--- src/rtl/sdr_sdram_wb_arb2_if.sv ---
// sdr_sdram_wb_arb2_if
// Signal bundle around the two-master Wishbone arbiter in front of the SDR
// SDRAM controller. Each master port and the controller-facing port is named
// from the arbiter's point of view.
//   m0_* / m1_* : dat_i[31:0], adr_i[adr_width:1], sel_i[3:0], cti_i[2:0],
//                 bte_i[1:0], we_i, cyc_i, stb_i    (into the arbiter)
//                 dat_o[31:0], ack_o                (out of the arbiter)
//   s_*         : dat_o, adr_o, sel_o, bte_o, we_o, cyc_o, stb_o (to controller)
//                 dat_i[31:0], ack_i                 (from controller)
// Modports:
//   slave  - the arbiter (it is the Wishbone slave both masters talk to).
//   master - the surrounding system: both masters plus the controller.
interface sdr_sdram_wb_arb2_if #(
    parameter int adr_width = 24
);
    logic [31:0]        m0_dat_i, m1_dat_i;
    logic [adr_width:1] m0_adr_i, m1_adr_i;
    logic [3:0]         m0_sel_i, m1_sel_i;
    logic [2:0]         m0_cti_i, m1_cti_i;
    logic [1:0]         m0_bte_i, m1_bte_i;
    logic               m0_we_i,  m1_we_i;
    logic               m0_cyc_i, m1_cyc_i;
    logic               m0_stb_i, m1_stb_i;
    logic [31:0]        m0_dat_o, m1_dat_o;
    logic               m0_ack_o, m1_ack_o;

    logic [31:0]        s_dat_o;
    logic [adr_width:1] s_adr_o;
    logic [3:0]         s_sel_o;
    logic [1:0]         s_bte_o;
    logic               s_we_o, s_cyc_o, s_stb_o;
    logic [31:0]        s_dat_i;
    logic               s_ack_i;

    modport slave (
        input  m0_dat_i, m0_adr_i, m0_sel_i, m0_cti_i, m0_bte_i, m0_we_i, m0_cyc_i, m0_stb_i,
        input  m1_dat_i, m1_adr_i, m1_sel_i, m1_cti_i, m1_bte_i, m1_we_i, m1_cyc_i, m1_stb_i,
        output m0_dat_o, m0_ack_o, m1_dat_o, m1_ack_o,
        output s_dat_o, s_adr_o, s_sel_o, s_bte_o, s_we_o, s_cyc_o, s_stb_o,
        input  s_dat_i, s_ack_i
    );

    modport master (
        output m0_dat_i, m0_adr_i, m0_sel_i, m0_cti_i, m0_bte_i, m0_we_i, m0_cyc_i, m0_stb_i,
        output m1_dat_i, m1_adr_i, m1_sel_i, m1_cti_i, m1_bte_i, m1_we_i, m1_cyc_i, m1_stb_i,
        input  m0_dat_o, m0_ack_o, m1_dat_o, m1_ack_o,
        input  s_dat_o, s_adr_o, s_sel_o, s_bte_o, s_we_o, s_cyc_o, s_stb_o,
        output s_dat_i, s_ack_i
    );
endinterface

--- src/rtl/sdr_sdram_wb_arb2.sv ---
// sdr_sdram_wb_arb2
// Two-master Wishbone B3 arbiter feeding the 16-bit SDR SDRAM controller.
// Round-robin at Wishbone cycle boundaries (bursts are never split), a limit
// of hold_max back-to-back cycles while the other master waits, and a dead
// cycle on every grant change so the controller sees a clean request edge.
// Ports:
//   clk  - clock
//   rst  - asynchronous, active-high reset
//   bus  - sdr_sdram_wb_arb2_if.slave: m0_*/m1_* master ports, s_* controller port
// Parameters:
//   adr_width - word address width, bus spans [adr_width:1]
//   hold_max  - completed cycles one master may chain while the other requests
module sdr_sdram_wb_arb2 #(
    parameter int adr_width = 24,
    parameter int hold_max  = 4
) (
    input  logic               clk,
    input  logic               rst,
    sdr_sdram_wb_arb2_if.slave bus
);
    localparam int                cnt_w     = $clog2(hold_max + 1);
    localparam logic [cnt_w-1:0]  hold_lim  = cnt_w'(hold_max);
    localparam logic [cnt_w-1:0]  hold_last = cnt_w'(hold_max - 1);

    typedef enum logic [1:0] {IDLE, GNT0, GNT1, GAP} state_t;

    state_t           state, state_d;
    logic             last_gnt, last_gnt_d;
    logic [cnt_w-1:0] hold_cnt, hold_cnt_d;
    // Set for the one cycle after a completed cycle in which the owner kept
    // the grant. If the owner has dropped cyc in that cycle, the cycle itself
    // is the dead cycle, so the boundary-to-new-stb turnaround stays at 3.
    logic             post_bnd, post_bnd_d;

    logic             req0, req1, gnt0, gnt1;
    logic             own_cyc, oth_req, live, boundary;
    logic [2:0]       own_cti;
    logic [adr_width:1] adr_mux;

    assign req0    = bus.m0_cyc_i & bus.m0_stb_i;
    assign req1    = bus.m1_cyc_i & bus.m1_stb_i;
    assign gnt0    = (state == GNT0);
    assign gnt1    = (state == GNT1);
    assign own_cyc = gnt1 ? bus.m1_cyc_i : bus.m0_cyc_i;
    assign own_cti = gnt1 ? bus.m1_cti_i : bus.m0_cti_i;
    assign oth_req = gnt1 ? req0 : req1;
    // The controller port is connected only while a granted master holds cyc.
    assign live    = (gnt0 | gnt1) & own_cyc;
    // Classic cycle or last beat of a burst; incrementing beats never end a cycle.
    assign boundary = live & bus.s_ack_i & ((own_cti == 3'b000) | (own_cti == 3'b111));

    // NOTE: non-blocking assignments here so every register updates from the
    // pre-edge values, independent of statement order.
    always_ff @(posedge clk or posedge rst) begin
        if (rst) begin
            state    <= IDLE;
            last_gnt <= 1'b1;
            hold_cnt <= '0;
            post_bnd <= 1'b0;
        end else begin
            state    <= state_d;
            last_gnt <= last_gnt_d;
            hold_cnt <= hold_cnt_d;
            post_bnd <= post_bnd_d;
        end
    end

    // NOTE: every variable gets a default before the case so no path leaves
    // one unassigned, which would otherwise infer a latch.
    always_comb begin
        state_d    = state;
        last_gnt_d = last_gnt;
        hold_cnt_d = hold_cnt;
        post_bnd_d = 1'b0;
        case (state)
            IDLE: begin
                // On a tie the master that did not own the bus last wins.
                if (req0 && (!req1 || last_gnt)) begin
                    state_d = GNT0;
                end else if (req1) begin
                    state_d = GNT1;
                end
            end
            GNT0, GNT1: begin
                if (!own_cyc) begin
                    // Owner released the bus: after a boundary this cycle
                    // already served as the gap, otherwise it is an abort.
                    last_gnt_d = gnt1;
                    hold_cnt_d = '0;
                    state_d    = post_bnd ? IDLE : GAP;
                end else if (boundary) begin
                    if (oth_req && (hold_cnt >= hold_last)) begin
                        last_gnt_d = gnt1;
                        hold_cnt_d = '0;
                        state_d    = GAP;
                    end else begin
                        hold_cnt_d = (hold_cnt == hold_lim) ? hold_cnt : hold_cnt + cnt_w'(1);
                        post_bnd_d = 1'b1;
                    end
                end
            end
            GAP:     state_d = IDLE;
            default: state_d = IDLE;
        endcase
    end

    always_comb begin
        adr_mux      = '0;
        bus.s_dat_o  = '0;
        bus.s_sel_o  = '0;
        bus.s_bte_o  = '0;
        bus.s_we_o   = 1'b0;
        bus.s_cyc_o  = 1'b0;
        bus.s_stb_o  = 1'b0;
        bus.m0_ack_o = 1'b0;
        bus.m1_ack_o = 1'b0;
        if (live && gnt0) begin
            adr_mux      = bus.m0_adr_i;
            bus.s_dat_o  = bus.m0_dat_i;
            bus.s_sel_o  = bus.m0_sel_i;
            bus.s_bte_o  = bus.m0_bte_i;
            bus.s_we_o   = bus.m0_we_i;
            bus.s_cyc_o  = bus.m0_cyc_i;
            bus.s_stb_o  = bus.m0_stb_i;
            bus.m0_ack_o = bus.s_ack_i;
        end else if (live && gnt1) begin
            adr_mux      = bus.m1_adr_i;
            bus.s_dat_o  = bus.m1_dat_i;
            bus.s_sel_o  = bus.m1_sel_i;
            bus.s_bte_o  = bus.m1_bte_i;
            bus.s_we_o   = bus.m1_we_i;
            bus.s_cyc_o  = bus.m1_cyc_i;
            bus.s_stb_o  = bus.m1_stb_i;
            bus.m1_ack_o = bus.s_ack_i;
        end
    end

    assign bus.s_adr_o  = adr_mux;
    // Read data fans out ungated; only the ack qualifies it.
    assign bus.m0_dat_o = bus.s_dat_i;
    assign bus.m1_dat_o = bus.s_dat_i;
endmodule

--- src/flat_wrapper.sv ---
// flat-port wrapper written by rule: the top's interface ports become plain ports
module sdr_sdram_wb_arb2_flat 
#(
    parameter int adr_width = 24,
    parameter int hold_max  = 4
)
  (clk, rst, bus_m0_dat_i, bus_m0_adr_i, bus_m0_sel_i, bus_m0_cti_i, bus_m0_bte_i, bus_m0_we_i, bus_m0_cyc_i, bus_m0_stb_i, bus_m1_dat_i, bus_m1_adr_i, bus_m1_sel_i, bus_m1_cti_i, bus_m1_bte_i, bus_m1_we_i, bus_m1_cyc_i, bus_m1_stb_i, bus_m0_dat_o, bus_m0_ack_o, bus_m1_dat_o, bus_m1_ack_o, bus_s_dat_o, bus_s_adr_o, bus_s_sel_o, bus_s_bte_o, bus_s_we_o, bus_s_cyc_o, bus_s_stb_o, bus_s_dat_i, bus_s_ack_i);
  sdr_sdram_wb_arb2_if #(.adr_width(adr_width)) bus_i ();
  input  logic clk;
  input  logic rst;
  input wire logic [$bits(bus_i.m0_dat_i)-1:0] bus_m0_dat_i;
  input wire logic [$bits(bus_i.m0_adr_i)-1:0] bus_m0_adr_i;
  input wire logic [$bits(bus_i.m0_sel_i)-1:0] bus_m0_sel_i;
  input wire logic [$bits(bus_i.m0_cti_i)-1:0] bus_m0_cti_i;
  input wire logic [$bits(bus_i.m0_bte_i)-1:0] bus_m0_bte_i;
  input wire logic [$bits(bus_i.m0_we_i)-1:0] bus_m0_we_i;
  input wire logic [$bits(bus_i.m0_cyc_i)-1:0] bus_m0_cyc_i;
  input wire logic [$bits(bus_i.m0_stb_i)-1:0] bus_m0_stb_i;
  input wire logic [$bits(bus_i.m1_dat_i)-1:0] bus_m1_dat_i;
  input wire logic [$bits(bus_i.m1_adr_i)-1:0] bus_m1_adr_i;
  input wire logic [$bits(bus_i.m1_sel_i)-1:0] bus_m1_sel_i;
  input wire logic [$bits(bus_i.m1_cti_i)-1:0] bus_m1_cti_i;
  input wire logic [$bits(bus_i.m1_bte_i)-1:0] bus_m1_bte_i;
  input wire logic [$bits(bus_i.m1_we_i)-1:0] bus_m1_we_i;
  input wire logic [$bits(bus_i.m1_cyc_i)-1:0] bus_m1_cyc_i;
  input wire logic [$bits(bus_i.m1_stb_i)-1:0] bus_m1_stb_i;
  output wire logic [$bits(bus_i.m0_dat_o)-1:0] bus_m0_dat_o;
  output wire logic [$bits(bus_i.m0_ack_o)-1:0] bus_m0_ack_o;
  output wire logic [$bits(bus_i.m1_dat_o)-1:0] bus_m1_dat_o;
  output wire logic [$bits(bus_i.m1_ack_o)-1:0] bus_m1_ack_o;
  output wire logic [$bits(bus_i.s_dat_o)-1:0] bus_s_dat_o;
  output wire logic [$bits(bus_i.s_adr_o)-1:0] bus_s_adr_o;
  output wire logic [$bits(bus_i.s_sel_o)-1:0] bus_s_sel_o;
  output wire logic [$bits(bus_i.s_bte_o)-1:0] bus_s_bte_o;
  output wire logic [$bits(bus_i.s_we_o)-1:0] bus_s_we_o;
  output wire logic [$bits(bus_i.s_cyc_o)-1:0] bus_s_cyc_o;
  output wire logic [$bits(bus_i.s_stb_o)-1:0] bus_s_stb_o;
  input wire logic [$bits(bus_i.s_dat_i)-1:0] bus_s_dat_i;
  input wire logic [$bits(bus_i.s_ack_i)-1:0] bus_s_ack_i;
  assign bus_i.m0_dat_i = bus_m0_dat_i;
  assign bus_i.m0_adr_i = bus_m0_adr_i;
  assign bus_i.m0_sel_i = bus_m0_sel_i;
  assign bus_i.m0_cti_i = bus_m0_cti_i;
  assign bus_i.m0_bte_i = bus_m0_bte_i;
  assign bus_i.m0_we_i = bus_m0_we_i;
  assign bus_i.m0_cyc_i = bus_m0_cyc_i;
  assign bus_i.m0_stb_i = bus_m0_stb_i;
  assign bus_i.m1_dat_i = bus_m1_dat_i;
  assign bus_i.m1_adr_i = bus_m1_adr_i;
  assign bus_i.m1_sel_i = bus_m1_sel_i;
  assign bus_i.m1_cti_i = bus_m1_cti_i;
  assign bus_i.m1_bte_i = bus_m1_bte_i;
  assign bus_i.m1_we_i = bus_m1_we_i;
  assign bus_i.m1_cyc_i = bus_m1_cyc_i;
  assign bus_i.m1_stb_i = bus_m1_stb_i;
  assign bus_m0_dat_o = bus_i.m0_dat_o;
  assign bus_m0_ack_o = bus_i.m0_ack_o;
  assign bus_m1_dat_o = bus_i.m1_dat_o;
  assign bus_m1_ack_o = bus_i.m1_ack_o;
  assign bus_s_dat_o = bus_i.s_dat_o;
  assign bus_s_adr_o = bus_i.s_adr_o;
  assign bus_s_sel_o = bus_i.s_sel_o;
  assign bus_s_bte_o = bus_i.s_bte_o;
  assign bus_s_we_o = bus_i.s_we_o;
  assign bus_s_cyc_o = bus_i.s_cyc_o;
  assign bus_s_stb_o = bus_i.s_stb_o;
  assign bus_i.s_dat_i = bus_s_dat_i;
  assign bus_i.s_ack_i = bus_s_ack_i;
  sdr_sdram_wb_arb2 #(.adr_width(adr_width), .hold_max(hold_max)) u_core (.clk(clk), .rst(rst), .bus(bus_i));
endmodule
--- config.mk ---
export PLATFORM = asap7
export DESIGN_NAME = sdr_sdram_wb_arb2_flat
export DESIGN_NICKNAME = d
export VERILOG_FILES = /design/src/rtl/sdr_sdram_wb_arb2_if.sv /design/src/rtl/sdr_sdram_wb_arb2.sv /design/src/flat_wrapper.sv
export SDC_FILE = /design/constraint.sdc
export NUM_CORES = 1
export LEC_CHECK = 0
export BUFFER_PORTS_ARGS = -buffer_cell BUFx2_ASAP7_75t_R
export CELL_PAD_IN_SITES_DETAIL_PLACEMENT = 1
export CELL_PAD_IN_SITES_GLOBAL_PLACEMENT = 2
export CORE_AREA = 1 1 15.3 15.5
export CORNER = TC
export DETAILED_ROUTE_END_ITERATION = 16
export DIE_AREA = 0 0 16.3 16.5
export PLACE_DENSITY = 0.76
export SYNTH_ARGS = -nofsm -noshare
export SYNTH_HDL_FRONTEND = slang
export SYNTH_SLANG_ARGS = --single-unit
--- constraint.sdc ---
# times in ps, capacitances in fF
create_clock -name clk -period 250 [get_ports clk]
set_input_delay 50 -clock clk [delete_from_list [all_inputs] [get_ports clk]]
set_output_delay 50 -clock clk [all_outputs]
set_load 1 [all_outputs]
==> impl_metrics.json, run 1 <==
{
  "status": "finished, violations left",
  "failed_checks": "setup timing",
  "start_kind": "flop",
  "wl_per_cell_um": 2.60,
  "cts_buffer_depth": 2,
  "reg2regPathDepth": 9,
  "arrival_ps": 258,
  "first_pass_iters": 4,
  "post-route-drc-count": 0,
  "cp-startpoint": "u_core.state[0]",
  "synth.top_cell.area_share_pct": 31.2,
  "die_h_um": 16.5,
  "yosysTopAreaCell": "AO32x1",
  "gp_congestion": 0.543,
  "drv_slew": 0,
  "cts_tree": "built",
  "fin_setup_tns_ps": -3751,
  "netlist_instances": 232,
  "r2r_setup_slack_ps": -35,
  "grt-ovfl-total": 0,
  "drive_gt1_share_pct": 68.0,
  "setup.worst_path.class": "flop to output port",
  "min-delay-path-class": "input port to asynchronous set/reset pin",
  "cellPowerDensity_mw_per_mm2": 17500,
  "drtIter0Drc": 79,
  "nets": 563,
  "p_leak_nw": 38.4,
  "grt_pass1_wl_um": 1770,
  "rows": 53,
  "grt_start_max_net_pins": 55,
  "hpwl_um": 1010,
  "ys_seq_elements": 7,
  "ys.flop_type": "DFFASRHQNx1",
  "h-tree-depth": 1,
  "ir_worst_vdd_v": 0.00282,
  "post-route-min-period_ps": 308,
  "insertion_delay_ps": 47,
  "critical_path_buf_inv_count": 4,
  "cts_sinks": 7,
  "crit_path_end": "bus_s_adr_o[18]",
  "core_sq_um": 204,
  "slowest_delay_ps": 60,
  "wl_m2_um": 422,
  "hold_viol_final": 0,
  "cts_root_buf": "BUFx4",
  "path_depth": 6,
  "drt_wl_total_um": 1290,
  "worst_slack_ps": -57.6,
  "vias": 3303,
  "crit_family": "buffers and inverters",
  "grt_usage_pct": 5.16,
  "synth_most_common_cell": "BUFx2",
  "dieWidth_um": 16.3,
  "worstPathRequired_ps": 200,
  "stdcell_count": 497,
  "synth-async-reset-ratio_pct": 100,
  "area_growth_pct": 70.1,
  "vias_per_cell": 6.65,
  "grt_pass1_vias": 3249,
  "dr_wl_m4_um": 173,
  "ys_seq_area_share_pct": 11.1,
  "io-pin-count": 302,
  "slew_headroom_pct": 63.2,
  "rsz0062_at_grt": "yes",
  "n_antenna_cell": 0,
  "fin_skew_ps": 1.29,
  "port_buffers": 205,
  "drt.antenna.violating_nets": 0,
  "yosysWarnings": 1,
  "max_freq_ghz": 3.25,
  "cts.hold.buffers_added": 0,
  "rr_endpoint": "u_core.hold_cnt[2]",
  "tightest_slew_ps": 118,
  "crit_path_end_kind": "output port",
  "start_util_pct": 11.7,
  "wl_m3_um": 562,
  "cp_cell_sequence": "BUFx6f > INVx8 > AND3x4 > BUFx6f > AO32x1 > BUFx2",
  "post-route-period-util_pct": 123,
  "dieArea_sq_um": 269,
  "slowest_stage": "DFFASRHQNx1",
  "drv_cap": 0,
  "dp_cells": 482,
  "cts_buffers": 3,
  "crit_fanout": 18,
  "synth_area_sq_um": 23.9,
  "dp_slack_ps": -17.5,
  "synthTopCellsByArea": "AO32x1, BUFx2, DFFASRHQNx1, AND2x2, AND3x1",
  "setup_viol": 74,
  "syn_avg_cell_area_sq_um": 0.103,
  "synth_cell_types": 28,
  "synth_commonest_cells": "BUFx2, AO32x1, INVx1",
  "clk_pin_slew_worst_paths_ps": 14,
  "r2r-start": "u_core.state[0]",
  "cpMostUsedCell": "BUFx6f"
}
## power breakdown
group | internal (W) | leakage (nW) | switching (W)
Combinational | 0.000341 | 36.9 | 0.000277
Sequential | 0.0000462 | 1.13 | 0.00000890
Clock | 0.0000253 | 0.426 | 0.0000139
## how the worst min path moves through the flow
stage,start,endpoint,slack [ps],cells past startpoint
after global placement,rst,u_core.hold_cnt[2],67,2
after floorplan,rst,u_core.hold_cnt[0],44,1
final,rst,u_core.hold_cnt[2],18,2
after global routing,rst,u_core.hold_cnt[2],19,2
after CTS,rst,u_core.state[1],18,2
after detailed placement,rst,u_core.hold_cnt[1],69,2
## per-stage QoR
| step | hold WS, ps | power [W] | area [sq um] | util, % |
|---|---|---|---|---|
| floorplan | 44.2 | 0.000409 | 24.5 | - |
| global placement | 67.0 | 0.000571 | 37.8 | 18.5 |
| detailed placement | 69.0 | 0.000578 | 37.8 | 18.5 |
| CTS | 18.3 | 0.000688 | 40.0 | 19.6 |
| global route | 18.8 | 0.000743 | 40.7 | 20.0 |
| finish | 17.7 | 0.000713 | 40.7 | 20.0 |
## kinds of logic after synthesis
family	share of synthesized area, %
compound gates	44.6
xor+xnor	0.670
buf+inv	29.8
flops	11.1
other cells	0.183
simple gates	13.6
## per-layer routing
layer / vias up / global-route usage, % / part of all wire [%]
M1: 1163 / - / -
M2: 1671 / 9.81 / 33
M3: 273 / 10.2 / 43
M4: 169 / 2.62 / 13
M5: 27 / 2.52 / 10
M6: 0 / 0.282 / 0.39
M7: - / 0 / 0
## worst register-to-register path: cells and delay by family, from the launching register on
kind	cells	stage delay, ps
buf+inv	5	98
flops	1	59
compound gates	2	68
simple gates	2	44
## sequential cells by signal, indices dropped and copies added (netlist names)
register         flops
u_core.hold_cnt      3
u_core.last_gnt      1
u_core.post_bnd      1
u_core.state         2
## cell usage in the layout (no fill, tap or decap), drive strengths merged
cell type and n:
AND4 2, NOR2 4, TIEHI 7, OR2 2, NOR3 2, AND2 7, NAND2 3, DFFASRHQN 7
INV 13, BUF 239, OA211 3, OR4 2, OAI21 3, AO32 65, XOR2 1, AO221 3
AOI21 3, OA21 3, AO21 7, OA221 2, OR3 5, AOI221 1, AND3 7
## area by class of cell
| cell class | instances | area [sq um] |
|---|---|---|
| Timing Repair Buffer | 235 | 19.3 |
| Tie cell | 7 | 0.306 |
| Sequential cell | 7 | 2.65 |
| Clock buffer | 4 | 0.379 |
| Multi-Input combinational cell | 125 | 14.3 |
| Tap cell | 106 | 3.09 |
| Fill cell | 1057 | 163 |
| Inverter | 13 | 0.714 |
## what timing repair did
| item | in CTS | in global routing |
|---|---|---|
| pin swaps | 6 | 6 |
| setup buffers | 5 | 0 |
| endpoints found under the setup margin | 73 | 74 |
| resized for setup | 35 | 27 |
| hold endpoints to repair | 0 | 0 |
| gates cloned | 4 | 2 |
No activity file was read; power rests on OpenSTA's default activity.
==> inputs of run 2 (changes only) <==
Settings changed: CORE_AREA 1 1 15.3 15.5 to 2 2 15.2 15.4, DIE_AREA 0 0 16.3 16.5 to 0 0 17.2 17.4, PLACE_DENSITY 0.76 to 0.84.
Clock period 250 ps to 370 ps, I/O delays scaled along.
==> impl_metrics.json, run 2 (synthesis gave the netlist of run 1 again) <==
{
  "rsz0062_at_grt": "no",
  "p_leak_nw": 30.9,
  "drive_gt1_share_pct": 65.3,
  "mostFrequentLayoutCells": "BUFx2, AO32x1, INVx1",
  "status": "completed",
  "gp_congestion": 0.550,
  "drt.antenna.violating_nets": 0,
  "cp_cell_sequence": "INVx2 > NAND2x1 > INVx1 > BUFx3 > AO32x1 > BUFx2",
  "drtIter0Drc": 104,
  "dieWidth_um": 17.2,
  "grt_usage_pct": 5.24,
  "reg2regPathDepth": 5,
  "vias": 3219,
  "grt_start_max_net_pins": 59,
  "h-tree-depth": 1,
  "ir_worst_vdd_v": 0.00223,
  "slowest_stage": "DFFASRHQNx1",
  "fillers": 951,
  "fin_skew_ps": 1.23,
  "post-route-period-util_pct": 96.7,
  "setup_viol": 0,
  "cts_tree": "built",
  "min-delay-path-class": "input port to asynchronous set/reset pin",
  "largest_register": "u_core.hold_cnt",
  "largest_register_ffs": 3,
  "first_pass_iters": 4,
  "cts_root_buf": "BUFx4",
  "cts.hold.buffers_added": 0,
  "crit_fanout": 39,
  "vias_per_cell": 6.89,
  "post-route-min-period_ps": 358,
  "start_kind": "flop",
  "clk_pin_slew_worst_paths_ps": 13,
  "dieArea_sq_um": 299,
  "rows": 49,
  "slowest_delay_ps": 62,
  "grt_pass1_wl_um": 1980,
  "drv_cap": 0,
  "r2r-start": "u_core.state[1]",
  "arrival_ps": 284,
  "io-pin-count": 302,
  "port_buffers": 205,
  "fin_setup_tns_ps": 0,
  "core_sq_um": 174,
  "start_util_pct": 13.8,
  "cts_buffer_depth": 2,
  "slew_headroom_pct": 67.8,
  "largest_registers": "u_core.hold_cnt (3), u_core.state (2)",
  "final_common_cell": "BUFx2",
  "n_antenna_cell": 0,
  "tightest_slew_ps": 103,
  "grt_pass1_vias": 3041,
  "grt-ovfl-total": 0,
  "area_growth_pct": 53.7,
  "cellPowerDensity_mw_per_mm2": 10800,
  "worstPathRequired_ps": 296,
  "r2r_setup_slack_ps": 104,
  "crit_path_end_kind": "output port",
  "setup.worst_path.class": "flop to output port",
  "fin_area_sq_um": 36.8,
  "drt_wl_total_um": 1410,
  "rr_endpoint": "u_core.hold_cnt[0]",
  "post-route-drc-count": 0,
  "hpwl_um": 1220,
  "nets": 541,
  "max_freq_ghz": 2.79,
  "drv_slew": 0,
  "wl_per_cell_um": 3.01,
  "hold_viol_final": 0,
  "cts_sinks": 7,
  "die_h_um": 17.4,
  "dpl_cell_area_sq_um": 36.2,
  "insertion_delay_ps": 46,
  "cts_buffers": 3
}
==> run 2: cell count changes in the layout (fill, tap and decap cells not counted), moves of 4 or more <==
cell / previous run / this run
BUFx2: 174 / 206
BUFx12f: 4 / 0
BUFx6f: 9 / 3
BUFx3: 48 / 5
==> run 2: cell type report <==
| class | instances | area, sq um | share of cell area [%] |
|---|---|---|---|
| clock buffers | 4 | 0.379 | 1.03 |
| inverters | 13 | 0.685 | 1.86 |
| well taps | 98 | 2.86 | 7.77 |
| tie cells | 7 | 0.306 | 0.832 |
| repair buffers | 213 | 15.8 | 43.0 |
| flip-flops and latches | 7 | 2.65 | 7.21 |
| multi-input cells | 125 | 14.1 | 38.3 |
==> run 2: metrics by stage <==
stage / hold WS (ps) / util, % / worst slack [ps] / power (W) / cells
after floorplan: 60.9 / - / 82.5 / 0.000272 / 238
after global placement: 62.6 / 20.9 / 41.1 / 0.000363 / 462
after detailed placement: 65.3 / 20.9 / 40.4 / 0.000368 / 462
after CTS: 41.1 / 21.2 / 0.538 / 0.000400 / 467
after global routing: 42.7 / 21.2 / 2.62 / 0.000417 / 467
final: 40.4 / 21.2 / 12.1 / 0.000396 / 467
==> run 2: worst max-delay path, delay by kind of cell (launching register included) <==
kind                   cells  cell delay [ps]
AO/OA/AOI/OAI              1               49
buffers and inverters      4               91
flip-flops                 1               62
AND/OR/NAND/NOR            1               15
==> run 2: worst max-delay path by stage <==
stage,from,end,slack (ps),cells after the start
2_1_floorplan,u_core.state[0],bus_s_adr_o[14],82,6
3_3_place_gp,u_core.state[0],bus_s_adr_o[15],41,5
3_5_place_dp,u_core.state[0],bus_s_adr_o[15],40,5
4_1_cts,u_core.state[1],bus_s_adr_o[15],0.5,5
5_1_grt,u_core.state[1],bus_s_dat_o[4],3,6
6_report,u_core.state[1],bus_s_dat_o[4],12,6
==> run 2: report_power, final <==
part	total, W	internal (W)	switching [W]
Clock	0.0000260	0.0000171	0.00000891
Sequential	0.0000392	0.0000313	0.00000795
Combinational	0.000331	0.000165	0.000165
==> run 2: repair_timing <==
item | CTS | global route
setup endpoints to repair | 43 | 62
gates resized for setup | 0 | 5
setup buffers | 1 | 0
==> run 2: metal layers <==
layer	GRT usage (%)	wire [um]	vias up
M3	8.35	516	348
M7	0	0	-
M2	10.1	470	1553
M4	4.13	235	173
M5	3.52	178	26
M1	-	-	1119
M6	0.183	4	0
